<file path="src/rtl/dac_wave_gen_if.sv">
// Sample handshake between dac_wave_gen (master) and the DAC-side logic (slave).
interface dac_wave_gen_if #(
  parameter int DATA_W = 10
);
  logic [DATA_W-1:0] Smp_Data;
  logic              Smp_Valid;
  logic              Smp_Ready;

  modport master (output Smp_Data, output Smp_Valid, input Smp_Ready);
  modport slave  (input Smp_Data, input Smp_Valid, output Smp_Ready);
endinterface

</file>
<file path="src/rtl/dac_wave_gen.sv">
// Waveform sample source: phase accumulator, divider tick, valid/ready output, slip counter.
// Define DAC_WAVE_SINE_EN to add wave code 4 (quarter-wave sine table); otherwise code 4 is reserved.
module dac_wave_gen #(
  parameter int DATA_W = 10,
  parameter int DIV_W  = 16,
  parameter int SLIP_W = 8
) (
  input  logic                Bus2IP_Clk,
  input  logic                Bus2IP_Reset,
  input  logic                Cfg_Enable,
  input  logic [2:0]          Cfg_Wave,
  input  logic [DIV_W-1:0]    Cfg_Div,
  input  logic [DATA_W-1:0]   Cfg_Step,
  input  logic [DATA_W-1:0]   Cfg_Const,
  input  logic                Slip_Clr,
  dac_wave_gen_if.master      smp,
  output logic                Busy,
  output logic [SLIP_W-1:0]   Slip_Cnt
);

  typedef enum logic {
    S_IDLE,
    S_RUN
  } state_e;

  localparam logic [2:0] WAVE_DC   = 3'd0;
  localparam logic [2:0] WAVE_SAW  = 3'd1;
  localparam logic [2:0] WAVE_TRI  = 3'd2;
  localparam logic [2:0] WAVE_SQR  = 3'd3;
  localparam logic [DATA_W-1:0] MIDSCALE = DATA_W'(512);

  state_e              state_q, state_d;
  logic [DATA_W-1:0]   phase_q, phase_d;
  logic [DIV_W-1:0]    div_cnt_q, div_cnt_d;
  logic [DATA_W-1:0]   smp_data_q, smp_data_d;
  logic                smp_valid_q, smp_valid_d;
  logic [SLIP_W-1:0]   slip_cnt_q, slip_cnt_d;

  logic [DIV_W-1:0]    div_eff;
  logic                tick;
  logic [DATA_W-1:0]   sample;

`ifdef DAC_WAVE_SINE_EN
  // Elaboration-time table: q[k] = round(511*sin(2*pi*(k+0.5)/1024)), packed 9 bits per entry.
  function automatic logic [256*9-1:0] build_sine_tab();
    logic [256*9-1:0] tab;
    real              a;
    tab = '0;
    for (int k = 0; k < 256; k++) begin
      a = 511.0 * $sin(2.0 * 3.14159265358979 * (real'(k) + 0.5) / 1024.0);
      tab[k*9 +: 9] = 9'($rtoi(a + 0.5));
    end
    return tab;
  endfunction

  localparam logic [256*9-1:0] SINE_Q = build_sine_tab();

  logic [7:0] sine_idx;
  logic [8:0] sine_q;

  always_comb begin
    sine_idx = phase_q[8] ? ~phase_q[7:0] : phase_q[7:0];
    sine_q   = SINE_Q[sine_idx*9 +: 9];
  end
`endif

  always_comb begin
    sample = MIDSCALE;
    case (Cfg_Wave)
      WAVE_DC:  sample = Cfg_Const;
      WAVE_SAW: sample = phase_q;
      WAVE_TRI: sample = phase_q[9] ? {~phase_q[8:0], 1'b0} : {phase_q[8:0], 1'b0};
      WAVE_SQR: sample = phase_q[9] ? '0 : '1;
`ifdef DAC_WAVE_SINE_EN
      3'd4:     sample = phase_q[9] ? (10'd511 - {1'b0, sine_q}) : (10'd512 + {1'b0, sine_q});
`endif
      default:  sample = MIDSCALE;
    endcase
  end

  // A divider of 0 behaves as 1; >= keeps a shrinking divider from overrunning.
  assign div_eff = (Cfg_Div == '0) ? DIV_W'(1) : Cfg_Div;
  assign tick    = (state_q == S_RUN) && Cfg_Enable && (div_cnt_q >= div_eff - DIV_W'(1));

  always_comb begin
    // NOTE: every _d gets its hold value first so no path through this block can infer a latch.
    state_d     = state_q;
    phase_d     = phase_q;
    div_cnt_d   = div_cnt_q;
    smp_data_d  = smp_data_q;
    smp_valid_d = smp_valid_q;
    slip_cnt_d  = slip_cnt_q;

    if (smp_valid_q && smp.Smp_Ready) smp_valid_d = 1'b0;

    unique case (state_q)
      S_IDLE: begin
        if (Cfg_Enable) begin
          state_d   = S_RUN;
          phase_d   = '0;
          div_cnt_d = '0;
        end
      end
      S_RUN: begin
        if (!Cfg_Enable) begin
          state_d     = S_IDLE;
          smp_valid_d = 1'b0;
          phase_d     = '0;
          div_cnt_d   = '0;
        end else if (tick) begin
          div_cnt_d = '0;
          phase_d   = phase_q + Cfg_Step;
          if (!smp_valid_q || smp.Smp_Ready) begin
            smp_data_d  = sample;
            smp_valid_d = 1'b1;
          end else begin
            smp_valid_d = 1'b1;
            if (slip_cnt_q != '1) slip_cnt_d = slip_cnt_q + SLIP_W'(1);
          end
        end else begin
          div_cnt_d = div_cnt_q + DIV_W'(1);
        end
      end
      default: state_d = S_IDLE;
    endcase

    if (Slip_Clr) slip_cnt_d = '0;
  end

  // NOTE: state registers use non-blocking assignment so all flops update together on the edge.
  always_ff @(posedge Bus2IP_Clk) begin
    if (Bus2IP_Reset) begin
      state_q     <= S_IDLE;
      phase_q     <= '0;
      div_cnt_q   <= '0;
      smp_data_q  <= '0;
      smp_valid_q <= 1'b0;
      slip_cnt_q  <= '0;
    end else begin
      state_q     <= state_d;
      phase_q     <= phase_d;
      div_cnt_q   <= div_cnt_d;
      smp_data_q  <= smp_data_d;
      smp_valid_q <= smp_valid_d;
      slip_cnt_q  <= slip_cnt_d;
    end
  end

  assign smp.Smp_Data  = smp_data_q;
  assign smp.Smp_Valid = smp_valid_q;
  assign Busy          = (state_q == S_RUN);
  assign Slip_Cnt      = slip_cnt_q;

endmodule
</file>
<file path="src/flat_wrapper.sv">
// flat-port wrapper written by rule: the top's interface ports become plain ports
module dac_wave_gen_flat 
#(
  parameter int DATA_W = 10,
  parameter int DIV_W  = 16,
  parameter int SLIP_W = 8
)
  (Bus2IP_Clk, Bus2IP_Reset, Cfg_Enable, Cfg_Wave, Cfg_Div, Cfg_Step, Cfg_Const, Slip_Clr, Busy, Slip_Cnt, smp_Smp_Data, smp_Smp_Valid, smp_Smp_Ready);
  dac_wave_gen_if #(.DATA_W(DATA_W)) smp_i ();
  input  logic Bus2IP_Clk;
  input  logic Bus2IP_Reset;
  input  logic Cfg_Enable;
  input  logic [2:0] Cfg_Wave;
  input  logic [DIV_W-1:0] Cfg_Div;
  input  logic [DATA_W-1:0] Cfg_Step;
  input  logic [DATA_W-1:0] Cfg_Const;
  input  logic Slip_Clr;
  output logic Busy;
  output logic [SLIP_W-1:0] Slip_Cnt;
  output wire logic [$bits(smp_i.Smp_Data)-1:0] smp_Smp_Data;
  output wire logic [$bits(smp_i.Smp_Valid)-1:0] smp_Smp_Valid;
  input wire logic [$bits(smp_i.Smp_Ready)-1:0] smp_Smp_Ready;
  assign smp_Smp_Data = smp_i.Smp_Data;
  assign smp_Smp_Valid = smp_i.Smp_Valid;
  assign smp_i.Smp_Ready = smp_Smp_Ready;
  dac_wave_gen #(.DATA_W(DATA_W), .DIV_W(DIV_W), .SLIP_W(SLIP_W)) u_core (.Bus2IP_Clk(Bus2IP_Clk), .Bus2IP_Reset(Bus2IP_Reset), .Cfg_Enable(Cfg_Enable), .Cfg_Wave(Cfg_Wave), .Cfg_Div(Cfg_Div), .Cfg_Step(Cfg_Step), .Cfg_Const(Cfg_Const), .Slip_Clr(Slip_Clr), .smp(smp_i), .Busy(Busy), .Slip_Cnt(Slip_Cnt));
endmodule
</file>
<file path="config.mk">
export PLATFORM = asap7
export DESIGN_NAME = dac_wave_gen_flat
export DESIGN_NICKNAME = d
export VERILOG_FILES = /design/src/rtl/dac_wave_gen_if.sv /design/src/rtl/dac_wave_gen.sv /design/src/flat_wrapper.sv
export SDC_FILE = /design/constraint.sdc
export NUM_CORES = 1
export LEC_CHECK = 0
export BUFFER_PORTS_ARGS = -buffer_cell BUFx2_ASAP7_75t_R
export CAP_MARGIN = 30
export CORE_MARGIN = 1
export CORE_UTILIZATION = 50
export CORNER = TC
export CTS_CLUSTER_DIAMETER = 50
export DETAILED_ROUTE_END_ITERATION = 8
export PLACE_DENSITY = 0.75
export SYNTH_ARGS = -nofsm -noshare
export SYNTH_HDL_FRONTEND = slang
export SYNTH_SLANG_ARGS = --single-unit
</file>
<file path="constraint.sdc">
# times in ps, capacitances in fF
create_clock -name Bus2IP_Clk -period 410 [get_ports Bus2IP_Clk]
set_input_delay 41 -clock Bus2IP_Clk [delete_from_list [all_inputs] [get_ports Bus2IP_Clk]]
set_output_delay 41 -clock Bus2IP_Clk [all_outputs]
set_load 5 [all_outputs]
</file>
# == Word-level counts from Yosys, hierarchy flattened ==
# Index checks and enable logic that the tools add are counted.
# word_totals
regBits,46
latch_bits,0
mem_bits_rw,0
romBits,0
input_bits,44
out_inout_bits,20
wordCells,48
mem_count,0
# classes
add_sub_neg,4
n_mul,0
div_mod_pow,0
n_lt_le_gt_ge,1
n_eq_ne,6
shifts,0
muxes,17
bitwise_logic,3
n_reduce_logical,11
# op_table
op,count
$mux W16,4
$mux W10,5
$pmux W10 S4,1
$pmux W16 S2,1
$pmux W10 S2,1
$add A16 B1 Y16 const B,1
$ge A16 B16 Y1,1
$logic_not A16 Y1,1
$sub A16 B1 Y16 const B,1
$add A10 B10 Y10,1
$not A9 Y9,1
$add A8 B1 Y8 const B,1
$ne A8 B8 Y1 const B,1
$eq A3 B2 Y1 const B,2
$mux W1,5
$reduce_and A5 Y1,1
$reduce_and A4 Y1,1
$eq A3 B1 Y1 const B,1
$logic_and A1 B1 Y1,3
$logic_not A3 Y1,1
$ne A3 B3 Y1 const B,1
$ne A2 B2 Y1 const B,1
$not A1 Y1,2
$reduce_and A2 Y1,1
other kinds (3),3

# == Longest topological paths before layout ==
# Gate-level depths: netlist (run 1).
# logic_depth
ltp_word,8
ltp_mapped,14
depth_no_buf,13

# == Worst setup path before layout (run 1) ==
# No wires, ideal clock.
# synth_timing
kind,input-to-reg
from,in Cfg_Div[15]
to,reg u_core.phase_q[7]
setup_time_ps,20.0
arrival_ps,421.1
t_required_ps,390.0
slack_ps,-31.1
stages,12
path_buffers,3
cell_sequence,BUFx3 OR4x2 OR4x1 BUFx3 AND4x1 OA33x2 OR3x1 NAND2x1 AO221x1 BUFx3 AND5x1 OA31x2
# synth_via
elab_chain_cells,7
# synth_rtl
item,line_no,source
from (decl),flat_wrapper.sv:14,input logic [DIV_W-1:0] Cfg_Div;
$logic_not A16 Y1,dac_wave_gen.sv:82,assign div_eff = (Cfg_Div == '0) ? DIV_W'(1) : Cfg_Div;
$mux W16 *,dac_wave_gen.sv:82,
$sub A16 B1 Y16 *,dac_wave_gen.sv:83,assign tick = (state_q == S_RUN) && Cfg_Enable && (div_cnt_q >= div_eff - DIV_W'(1));
$ge A16 B16 Y1 *,dac_wave_gen.sv:83,
$logic_and A1 B1 Y1 *,dac_wave_gen.sv:83,
$ne A3 B3 Y1 (no source line) *,n/a,
$reduce_and A2 Y1 (no source line) *,n/a,
to (signal assigned),dac_wave_gen.sv:141,phase_q <= phase_d;
to (decl),dac_wave_gen.sv:33,"logic [DATA_W-1:0] phase_q, phase_d;"
# Mark *: on every way between the ends. The rest lies on a longest branch, timed or not.
# A chain may end at the register's enable or synchronous reset.

# == Final worst setup path (run 1) ==
# layout_timing
from,reg u_core.phase_q[0]
to,reg u_core.phase_q[8]
# layout_via
elab_chain_cells,4
# layout_rtl
item,line_no,source
$add A10 B10 Y10,dac_wave_gen.sv:112,phase_d = phase_q + Cfg_Step;
$mux W10,dac_wave_gen.sv:110,end else if (tick) begin
$mux W10,dac_wave_gen.sv:105,if (!Cfg_Enable) begin
$pmux W10 S2,dac_wave_gen.sv:96,unique case (state_q)
# No other way between the ends. The select of a mux whose other input is x is not followed.

==> results.py, run 1 <==
metrics = {
    "run_status": {
        "outcome": "complete, no violations",
    },
    "grt": {
        "globalRoute.totalOverflow": 0,
        "track_usage": 0.0915,
        "grt_max_degree": 35,
        "grt_pass1_vias": 4836,
        "grt_pass1_wl_um": 2160,
    },
    "sta": {
        "period_share": 0.998,
        "post-route-min-period_ps": 409,
        "fmax_ghz": 2.44,
        "worst_slack_ps": 0.672,
        "relSlewSlack": 0.648,
        "fin_worst_skew_ps": 3.82,
        "worst_slew_pin_slew_ps": 113,
        "slew_violations": 0,
        "rsz0062_at_grt": "yes",
        "final_hold_viol_count": 0,
        "setup_viol": 0,
        "setup_tns_ps": 0,
    },
    "final_layout": {
        "final_common_cell": "INVx1",
        "layout-drive-gt1-share": 0.422,
        "antenna-diode-count": 0,
        "area_delta_synth_final_pct": 19.5,
        "layout.nets": 677,
        "fillCellCount": 625,
        "fin_cells": 713,
        "final_cell_mix": "INVx1, BUFx3, BUFx2, DFFHQNx1, NAND2x1",
        "final_cell_area_sq_um": 74.1,
    },
    "synth": {
        "syn_area_sq_um": 62.0,
        "synthXorXnorAreaFrac": 0.0675,
        "synth_top_flop_cell": "DFFHQNx1",
        "async_reset_ff_frac": 0,
        "ys_types": 44,
        "synth_fp_nets": 567,
        "synth_comb_area_leader": "simple AND/OR/NAND/NOR gates",
        "yosys.area_share.simple": 0.345,
        "synth_compound_area_frac": 0.262,
        "yosys_warnings": 1,
        "synth_area_per_cell_sq_um": 0.119,
        "yosysSeqAreaShare": 0.216,
        "synth_adder_area_share": 0.0139,
        "synth.ff_latch_count": 46,
        "syn-instance-count": 522,
    },
    "critical_path": {
        "path_depth": 13,
        "timing.rr.start": "u_core.phase_q[0]",
        "path_cells": "INVx2 -> AO21x1 -> AO22x2 -> AND2x4 -> FAx1 -> MAJx2 -> MAJx2 -> MAJx2 -> MAJx2 -> XNOR2x2 -> OR4x1 -> NAND2x1 -> OR3x1",
        "crit_slowest_cell": "DFFHQNx1",
        "cp_slowest_stage_delay_ps": 62,
        "start_kind": "flip-flop",
        "worst_path_most_repeated_cell": "MAJx2",
        "critPathArrivalTime_ps": 458,
        "crit_path_end_kind": "flip-flop",
        "path_delay_family": "adder cells",
        "crit_required_ps": 459,
        "rr_worst_depth": 13,
        "startpoint": "u_core.phase_q[0]",
        "critPathBufInv": 1,
        "worstSetupPathType": "reg -> reg",
        "critPathMaxFanout": 3,
    },
    "hold_path": {
        "holdPathStages": 3,
        "worstHoldStart": "Cfg_Wave[2]",
        "hp-class": "in -> reg",
    },
    "floorplanning": {
        "rows": 40,
        "die_w_um": 13.1,
        "dieArea_sq_um": 173,
        "dieHeight_um": 13.1,
        "start_util": 0.519,
        "pin_count": 64,
        "core_area_sq_um": 120,
    },
    "clock_tree": {
        "cts_buffer_depth": 2,
        "htree_levels": 2,
        "cts_tree": "built",
        "clkSinkCount": 46,
        "cts-buffers-inserted": 5,
        "ctsRootBufferMaster": "BUFx4",
        "ctsHoldBuffers": 0,
        "clkTransAtPathRegs_ps": 27,
        "clk_latency_ps": 59,
    },
    "run": {
        "max-cap-violations": 0,
    },
    "placed_design": {
        "place_area_sq_um": 72.9,
        "place_congestion": 0.579,
        "dpl_worst_slack_ps": -42.8,
        "port_buffers": 63,
        "dp_cells": 702,
        "dpl.hpwl_um": 1070,
    },
    "power": {
        "share_comb_of_total_power": 0.241,
        "intPower_uw": 203,
        "p_per_area_nw_per_um2": 3850,
        "switching_share": 0.288,
        "switching_power_uw": 82.1,
        "clkPwrFrac": 0.286,
        "ir_worst_vdd_mv": 2.81,
        "p_seq_frac": 0.473,
        "p_leak_uw": 0.0690,
    },
    "route": {
        "num_vias": 5181,
        "wl_per_cell_um": 1.84,
        "final_antenna_net_count": 0,
        "post-route-drc-count": 0,
        "viasPerCell": 7.27,
        "drt_iter0_drc": 106,
        "drtPass1Iterations": 4,
        "finalWirelength_um": 1310,
    },
}
state kept, by name (all words and copies together) (netlist names):
name and cells:
u_core.Busy 1, u_core.smp.Smp_Data 10, u_core.Slip_Cnt 8, u_core.phase_q 10, u_core.smp.Smp_Valid 1, u_core.div_cnt_q 16
stage by stage:
step	hold WS [ps]	util	total power [uW]
after floorplan	51.9	-	186
after global placement	61.0	0.610	207
after detailed placement	60.4	0.610	208
after CTS	9.18	0.619	286
after global routing	9.66	0.620	293
final	10.5	0.620	285
path summary, 6_finish.rpt:
path | slack [ps] | end
setup / recovery | 0.7 | u_core.phase_q[8]
hold / removal | 10 | u_core.smp.Smp_Data[9]
setup reg to reg | 0.7 | u_core.phase_q[8]
hold reg to reg | 61 | u_core.smp.Smp_Data[8]
final cells by class:
cell class                 count  area [sq um]  share of cell area
multi-input combinational    370          43.0               0.581
sequential                    46          13.4               0.181
timing repair buffer         135          11.2               0.151
inverter                      74          3.25              0.0439
tap                           80          2.33              0.0315
clock buffer                   7         0.787              0.0106
clock inverter                 1         0.102             0.00138
Yosys cell counts (all sizes together) (18+ instances only):
master / n / area (sq um)
BUF: 32 / 2.65
AND3: 35 / 3.08
OR3: 30 / 2.62
NAND2: 35 / 3.06
DFFHQN: 46 / 13.4
NOR2: 25 / 2.19
OR4: 29 / 2.97
INV: 74 / 3.24
XNOR2: 20 / 3.22
AO21: 20 / 1.75
OA21: 18 / 1.84
logic make-up (layout without fill, tap and decap cells):
logic type,Yosys count,after routing
and+or+nand+nor,223,223
AOI/OAI and AO/OA,115,115
buffers and inverters,106,217
DFF,46,46
xor gates and xnor gates,26,26
adders and majority gates,6,6
routing by layer:
layer | vias to the layer above | global-route usage | wire length, um
M4 | 34 | 0.0224 | 105
M7 | - | 0 | 0
M3 | 278 | 0.189 | 653
M2 | 2761 | 0.209 | 516
M5 | 0 | 0.0221 | 34
M6 | 0 | 0 | 0
M1 | 2108 | - | -
worst min-delay path: stages:
cell	delay, ps
BUFx2	19
AOI221x1	11
AOI221x1	14
repair_timing:
item / in CTS / in global routing
setup buffers: 2 / 1
pin swaps: 5 / 2
resized for setup: 1 / 0
setup endpoints to repair: 1 / 1
power by group through the flow:
stage / logic (uW) / clock network [uW] / registers (uW)
5_1_grt: 71.6 / 86.5 / 135
4_1_cts: 68.4 / 82.5 / 135
3_3_place_gp: 66.7 / 0 / 141
6_report: 68.6 / 81.6 / 135
3_5_place_dp: 67.8 / 0 / 141
2_1_floorplan: 46.2 / 0 / 140
Power figures use the tool's default switching activity.
==> run 2, diff against run 1 <==
--- a/config.mk
+++ b/config.mk
@@ -5,6 +5,7 @@
 export SDC_FILE = /design/constraint.sdc
 export NUM_CORES = 1
 export LEC_CHECK = 0
+export ABC_AREA = 1
 export BUFFER_PORTS_ARGS = -buffer_cell BUFx2_ASAP7_75t_R
 export CAP_MARGIN = 30
 export CORE_MARGIN = 1
==> run 2 against run 1 <==
Net effect:
- total power grew 9.2%
- register-to-register slack improved by 15 ps
- count of clock-buffer cells in the layout decreased by 1
- critical path type unchanged
- final cell count up 10%
- clock skew rose by 0.23 ps
- combinational power up 33%
==> results.py, run 2 <==
metrics = {
    "run_status": {
        "outcome": "complete, no violations",
    },
    "route": {
        "finalWirelength_um": 1170,
        "wl_per_cell_um": 1.48,
        "drtPass1Iterations": 4,
        "post-route-drc-count": 0,
        "drt_iter0_drc": 95,
        "num_vias": 4879,
        "final_antenna_net_count": 0,
        "viasPerCell": 6.20,
    },
    "sta": {
        "fmax_ghz": 2.54,
        "worst_slack_ps": 16.0,
        "period_share": 0.961,
        "final_hold_viol_count": 0,
        "post-route-min-period_ps": 394,
        "setup_viol": 0,
        "slew_violations": 0,
        "relSlewSlack": 0.596,
        "fin_worst_skew_ps": 4.05,
        "worst_slew_pin_slew_ps": 129,
    },
    "clock_tree": {
        "htree_levels": 2,
        "cts_tree": "built",
        "clkSinkCount": 46,
        "clkTransAtPathRegs_ps": 28,
        "ctsRootBufferMaster": "BUFx4",
        "clk_latency_ps": 58,
        "cts-buffers-inserted": 5,
        "cts_buffer_depth": 2,
    },
    "final_layout": {
        "fillCellCount": 701,
        "final_common_cell": "INVx1",
        "final_cell_area_sq_um": 79.8,
        "layout-drive-gt1-share": 0.347,
        "top_register": "u_core.div_cnt_q",
        "layout.nets": 747,
        "largest_reg_flops": 16,
        "area_delta_synth_final_pct": 19.7,
        "final_cell_mix": "INVx1, NOR2x1, BUFx2, NAND2x1, BUFx3",
        "seqCellArea_sq_um": 13.4,
        "multiInputGateArea_sq_um": 47.8,
        "antenna-diode-count": 0,
        "fin_cells": 787,
    },
    "grt": {
        "grt_pass1_vias": 5039,
        "globalRoute.totalOverflow": 0,
        "m3_usage": 0.177,
        "use_m2": 0.179,
        "grt_max_degree": 24,
        "grt_pass1_wl_um": 2030,
        "track_usage": 0.0820,
        "use_m4": 0.0170,
        "top_usage_layer": "M2",
    },
    "critical_path": {
        "crit_required_ps": 456,
        "worstSetupPathType": "reg -> reg",
        "start_kind": "flip-flop",
        "crit_path_end_kind": "flip-flop",
        "critPathMaxFanout": 3,
        "critPathArrivalTime_ps": 440,
    },
    "power": {
        "p_leak_uw": 0.0727,
        "ir_worst_vdd_mv": 2.08,
        "p_per_area_nw_per_um2": 3900,
    },
    "synth": {
        "synth_fp_nets": 629,
        "synth_top_cell_area_share": 0.201,
        "ys_types": 31,
        "synth.area.top_cells": "DFFHQNx1, OAI21x1, AOI21x1",
        "yosys_warnings": 1,
        "synth_top_flop_cell": "DFFHQNx1",
        "yosysSeqAreaShare": 0.201,
        "syn_area_sq_um": 66.7,
        "yosys.area.top_type": "DFFHQNx1",
        "synth.ff_latch_count": 46,
        "synth_common_cells": "INVx1, NOR2x1, NAND2x1, OAI21x1, AOI21x1",
        "syn-instance-count": 584,
        "yosysMostFrequentCell": "INVx1",
        "async_reset_ff_frac": 0,
        "synth_area_per_cell_sq_um": 0.114,
    },
    "floorplanning": {
        "dieArea_sq_um": 184,
        "rows": 42,
        "core_area_sq_um": 130,
        "die_w_um": 13.5,
        "dieHeight_um": 13.5,
        "start_util": 0.511,
        "pin_count": 64,
    },
    "placed_design": {
        "dpl.hpwl_um": 1010,
        "dpl_worst_slack_ps": -27.8,
        "place_area_sq_um": 78.8,
        "dp_cells": 778,
        "port_buffers": 63,
        "place_congestion": 0.556,
    },
    "run": {
        "max-cap-violations": 0,
    },
    "hold_path": {
        "hp-class": "in -> reg",
    },
}
==> run 2: cell count changes after synthesis, moves of 20 or more <==
cell     delta
AOI21x1    +47
INVx1      +20
NAND2x1    +27
NAND3x1    +25
NOR2x1     +40
OAI21x1    +48
OR4x1      -28
XOR2x2     +21
==> run 2: through the flow <==
stage | TNS, ps | utilization | hold WS (ps) | total power, uW
after floorplan | -720 | - | 50.3 | 213
after global placement | -611 | 0.604 | 52.9 | 234
after detailed placement | -866 | 0.604 | 53.8 | 235
after CTS | 0 | 0.611 | 8.16 | 312
after global routing | -0.332 | 0.612 | 9.45 | 321
final | 0 | 0.612 | 9.43 | 311
==> run 2: final cells by class <==
type | count | share of cell area
inverter | 97 | 0.0539
clock buffer | 6 | 0.00895
tap | 84 | 0.0307
timing repair buffer | 130 | 0.138
multi-input combinational | 422 | 0.599
clock inverter | 2 | 0.00237
sequential | 46 | 0.168
==> run 2: layer usage <==
metal  wire [um]  part of all wire  vias to the layer above
M3           596              0.51                      145
M6             0                 0                        0
M4            64             0.055                       48
M5            45             0.039                        0
M7             0                 0                        -
M2           459              0.39                     2598
M1             -                 -                     2088
==> run 2: cells by family after synthesis <==
family / share of synthesized area
compound gates: 0.242
xor+xnor: 0.0986
fa+ha+maj: 0.00700
buf+inv: 0.0916
flops: 0.201
simple gates: 0.360
==> run 2: worst max-delay path, cell delays in order, from the launching register on <==
cell and delay, ps:
DFFHQNx1 67, XOR2x2 45, OAI21x1 14, NAND2x1 15, OA21x2 24, INVx2 11
FAx1 28, OR3x1 26, AO22x2 27, NOR2x1 14, OR3x1 28, AND2x2 22
AOI21x1 11, OA21x2 26, OAI21x1 10, NOR2x1 12
==> run 2: power breakdown <==
group          internal [uW]  switching (uW)
Clock                   35.2            46.2
Combinational           43.3            48.1
Sequential               134            3.81
==> run 2: final timing paths <==
kind | start | to | slack, ps | depth (start not counted)
worst max-delay path | u_core.phase_q[1] | u_core.phase_q[8] | 16 | 15
worst min-delay path | Slip_Clr | u_core.Slip_Cnt[4] | 9 | 4
worst max register to register | u_core.phase_q[1] | u_core.phase_q[8] | 16 | 15
worst min register to register | u_core.Slip_Cnt[7] | u_core.Slip_Cnt[7] | 53 | 1
==> run 2: what timing repair did <==
action,CTS,global route
hold buffers,0,0
endpoints found under the setup margin,0,1
endpoints found under the hold margin,0,0
resized for setup,0,2
setup buffers,0,1
==> run 3, diff against run 2 <==
--- a/config.mk
+++ b/config.mk
@@ -13,7 +13,7 @@
 export CORNER = TC
 export CTS_CLUSTER_DIAMETER = 50
 export DETAILED_ROUTE_END_ITERATION = 8
-export PLACE_DENSITY = 0.75
+export PLACE_DENSITY = 0.72
 export SYNTH_ARGS = -nofsm -noshare
 export SYNTH_HDL_FRONTEND = slang
 export SYNTH_SLANG_ARGS = --single-unit
==> constraint.sdc (replaced) <==
# times in ps, capacitances in fF
create_clock -name Bus2IP_Clk -period 440 [get_ports Bus2IP_Clk]
set_input_delay 44 -clock Bus2IP_Clk [delete_from_list [all_inputs] [get_ports Bus2IP_Clk]]
set_output_delay 44 -clock Bus2IP_Clk [all_outputs]
set_load 5 [all_outputs]
==> run 3 against run 2 <==
Net effect:
- sequential cell count unchanged
- wire length down 2.6%
- worst setup slack better by 11 ps
- non-clock buffer count down 37
- critical path depth unchanged
- register-to-register slack better by 11 ps
- fmax down 4.6%
- via count down 4.1%
- largest cell class unchanged
- largest power group unchanged
==> results.py, run 3 (synthesis results as in run 2) <==
metrics = {
    "clock_tree": {
        "clkTransAtPathRegs_ps": 27,
        "htree_levels": 2,
        "clk_latency_ps": 58,
        "ctsHoldBuffers": 0,
        "clkSinkCount": 46,
        "ctsRootBufferMaster": "BUFx4",
        "cts_buffer_depth": 2,
        "cts-buffers-inserted": 5,
        "cts_resized": 0,
        "cts_tree": "built",
        "postCtsSetupRepairBufs": 0,
    },
    "floorplanning": {
        "rows": 42,
        "dieArea_sq_um": 184,
        "start_util": 0.511,
        "dieHeight_um": 13.5,
        "core_area_sq_um": 130,
        "pin_count": 64,
        "die_w_um": 13.5,
    },
    "critical_path": {
        "crit_required_ps": 485,
        "path_delay_family": "simple AND/OR/NAND/NOR gates",
        "path_cells": "XOR2x2 -> OAI21x1 -> NAND2x1 -> OA21x2 -> INVx1 -> FAx1 -> OR3x1 -> AO22x1 -> NOR2x1 -> OR3x1 -> AND2x2 -> AOI21x1 -> OA21x2 -> OAI21x1 -> NOR2x1",
        "crit_path_end_kind": "flip-flop",
        "cp_slowest_stage_delay_ps": 66,
        "critPathBufInv": 1,
        "rr_worst_depth": 15,
        "critPathMaxFanout": 3,
        "crit_path_end": "u_core.phase_q[8]",
        "r2r-end": "u_core.phase_q[8]",
        "timing.rr.start": "u_core.phase_q[1]",
        "rrSetupSlack_ps": 27,
        "path_depth": 15,
        "critPathArrivalTime_ps": 458,
        "start_kind": "flip-flop",
        "crit_slowest_cell": "DFFHQNx1",
        "worstSetupPathType": "reg -> reg",
        "startpoint": "u_core.phase_q[1]",
    },
    "final_layout": {
        "largest_reg_flops": 16,
        "layout.nets": 710,
        "layout-drive-gt1-share": 0.305,
        "final_common_cell": "INVx1",
        "final_cell_mix": "INVx1, NOR2x1, BUFx2, NAND2x1, OAI21x1",
        "antenna-diode-count": 0,
        "final_cell_area_sq_um": 75.7,
        "area_delta_synth_final_pct": 13.5,
        "fin_cells": 750,
        "top_register": "u_core.div_cnt_q",
    },
    "run": {
        "max-cap-violations": 0,
    },
    "route": {
        "finalWirelength_um": 1140,
        "drt_iter0_drc": 60,
        "wl_per_cell_um": 1.52,
        "post-route-drc-count": 0,
        "final_antenna_net_count": 0,
        "drtPass1Iterations": 3,
        "num_vias": 4679,
        "viasPerCell": 6.24,
    },
    "sta": {
        "period_share": 0.938,
        "worst_slew_pin_slew_ps": 167,
        "post-route-min-period_ps": 413,
        "relSlewSlack": 0.478,
        "slew_violations": 0,
        "fin_worst_skew_ps": 3.82,
        "rsz0062_at_grt": "no",
        "final_hold_viol_count": 0,
        "setup_viol": 0,
        "fmax_ghz": 2.42,
    },
    "power": {
        "power_uw": 277,
        "p_leak_uw": 0.0657,
        "ir_worst_vdd_mv": 1.73,
        "p_per_area_nw_per_um2": 3660,
    },
    "hold_path": {
        "hp-class": "in -> reg",
    },
    "placed_design": {
        "port_buffers": 63,
        "place_area_sq_um": 74.9,
        "dp_cells": 742,
        "dpl.hpwl_um": 985,
        "place_congestion": 0.556,
    },
    "grt": {
        "grt_pass1_wl_um": 1920,
        "track_usage": 0.0785,
        "grt_pass1_vias": 4660,
        "grt_max_degree": 24,
        "globalRoute.totalOverflow": 0,
    },
    "run_status": {
        "outcome": "complete, no violations",
    },
}
## run 3: cell types whose count changed in the layout (fill, tap and decap cells not counted), sizes merged
cell  delta
BUF     -36
INV      -1
## run 3: worst min path at each step
stage	endpoint	startpoint	cells past startpoint
after global routing	u_core.Slip_Cnt[4]	Slip_Clr	4
after CTS	u_core.Slip_Cnt[4]	Slip_Clr	4
after floorplan	u_core.Slip_Cnt[7]	u_core.Slip_Cnt[7]	1
final	u_core.Slip_Cnt[4]	Slip_Clr	4
after global placement	u_core.Slip_Cnt[7]	u_core.Slip_Cnt[7]	1
after detailed placement	u_core.Slip_Cnt[7]	u_core.Slip_Cnt[7]	1
## run 3: final cells by class
type,instances,area [sq um]
Inverter,97,4.29
Fill cell,722,54.7
Multi-Input combinational cell,422,47.3
Sequential cell,46,13.4
Tap cell,84,2.45
Timing Repair Buffer,93,7.39
Clock inverter,1,0.117
Clock buffer,7,0.700
## run 3: report_power, final
part	internal [uW]	switching, uW	total, uW
clock network	28.7	41.7	70.5
registers	125	3.73	129
logic	34.8	42.5	77.4
## run 3: tightest hold or removal path, stage by stage
cell,delay [ps]
BUFx2,14
NOR2x1,10
OAI21x1,8
NOR2x1,9
## run 3: metal layers
layer / global-route usage / vias to the layer above / wire length, um
M7: 0 / - / 0
M6: 0 / 0 / 0
M5: 0.0215 / 0 / 44
M4: 0.0174 / 42 / 71
M3: 0.170 / 152 / 574
M2: 0.170 / 2471 / 447
M1: - / 2014 / -
## run 3: stage by stage
| step | util | hold slack (ps) | worst slack, ps | TNS, ps |
|---|---|---|---|---|
| 6_report | 0.580 | 11.3 | 27.1 | 0 |
| 5_1_grt | 0.580 | 10.3 | 6.46 | 0 |
| 4_1_cts | 0.580 | 10.2 | 25.5 | 0 |
| 3_5_place_dp | 0.574 | 53.8 | -7.16 | -85.1 |
| 3_3_place_gp | 0.574 | 53.3 | 3.08 | 0 |
| 2_1_floorplan | - | 52.0 | -0.953 | -4.48 |
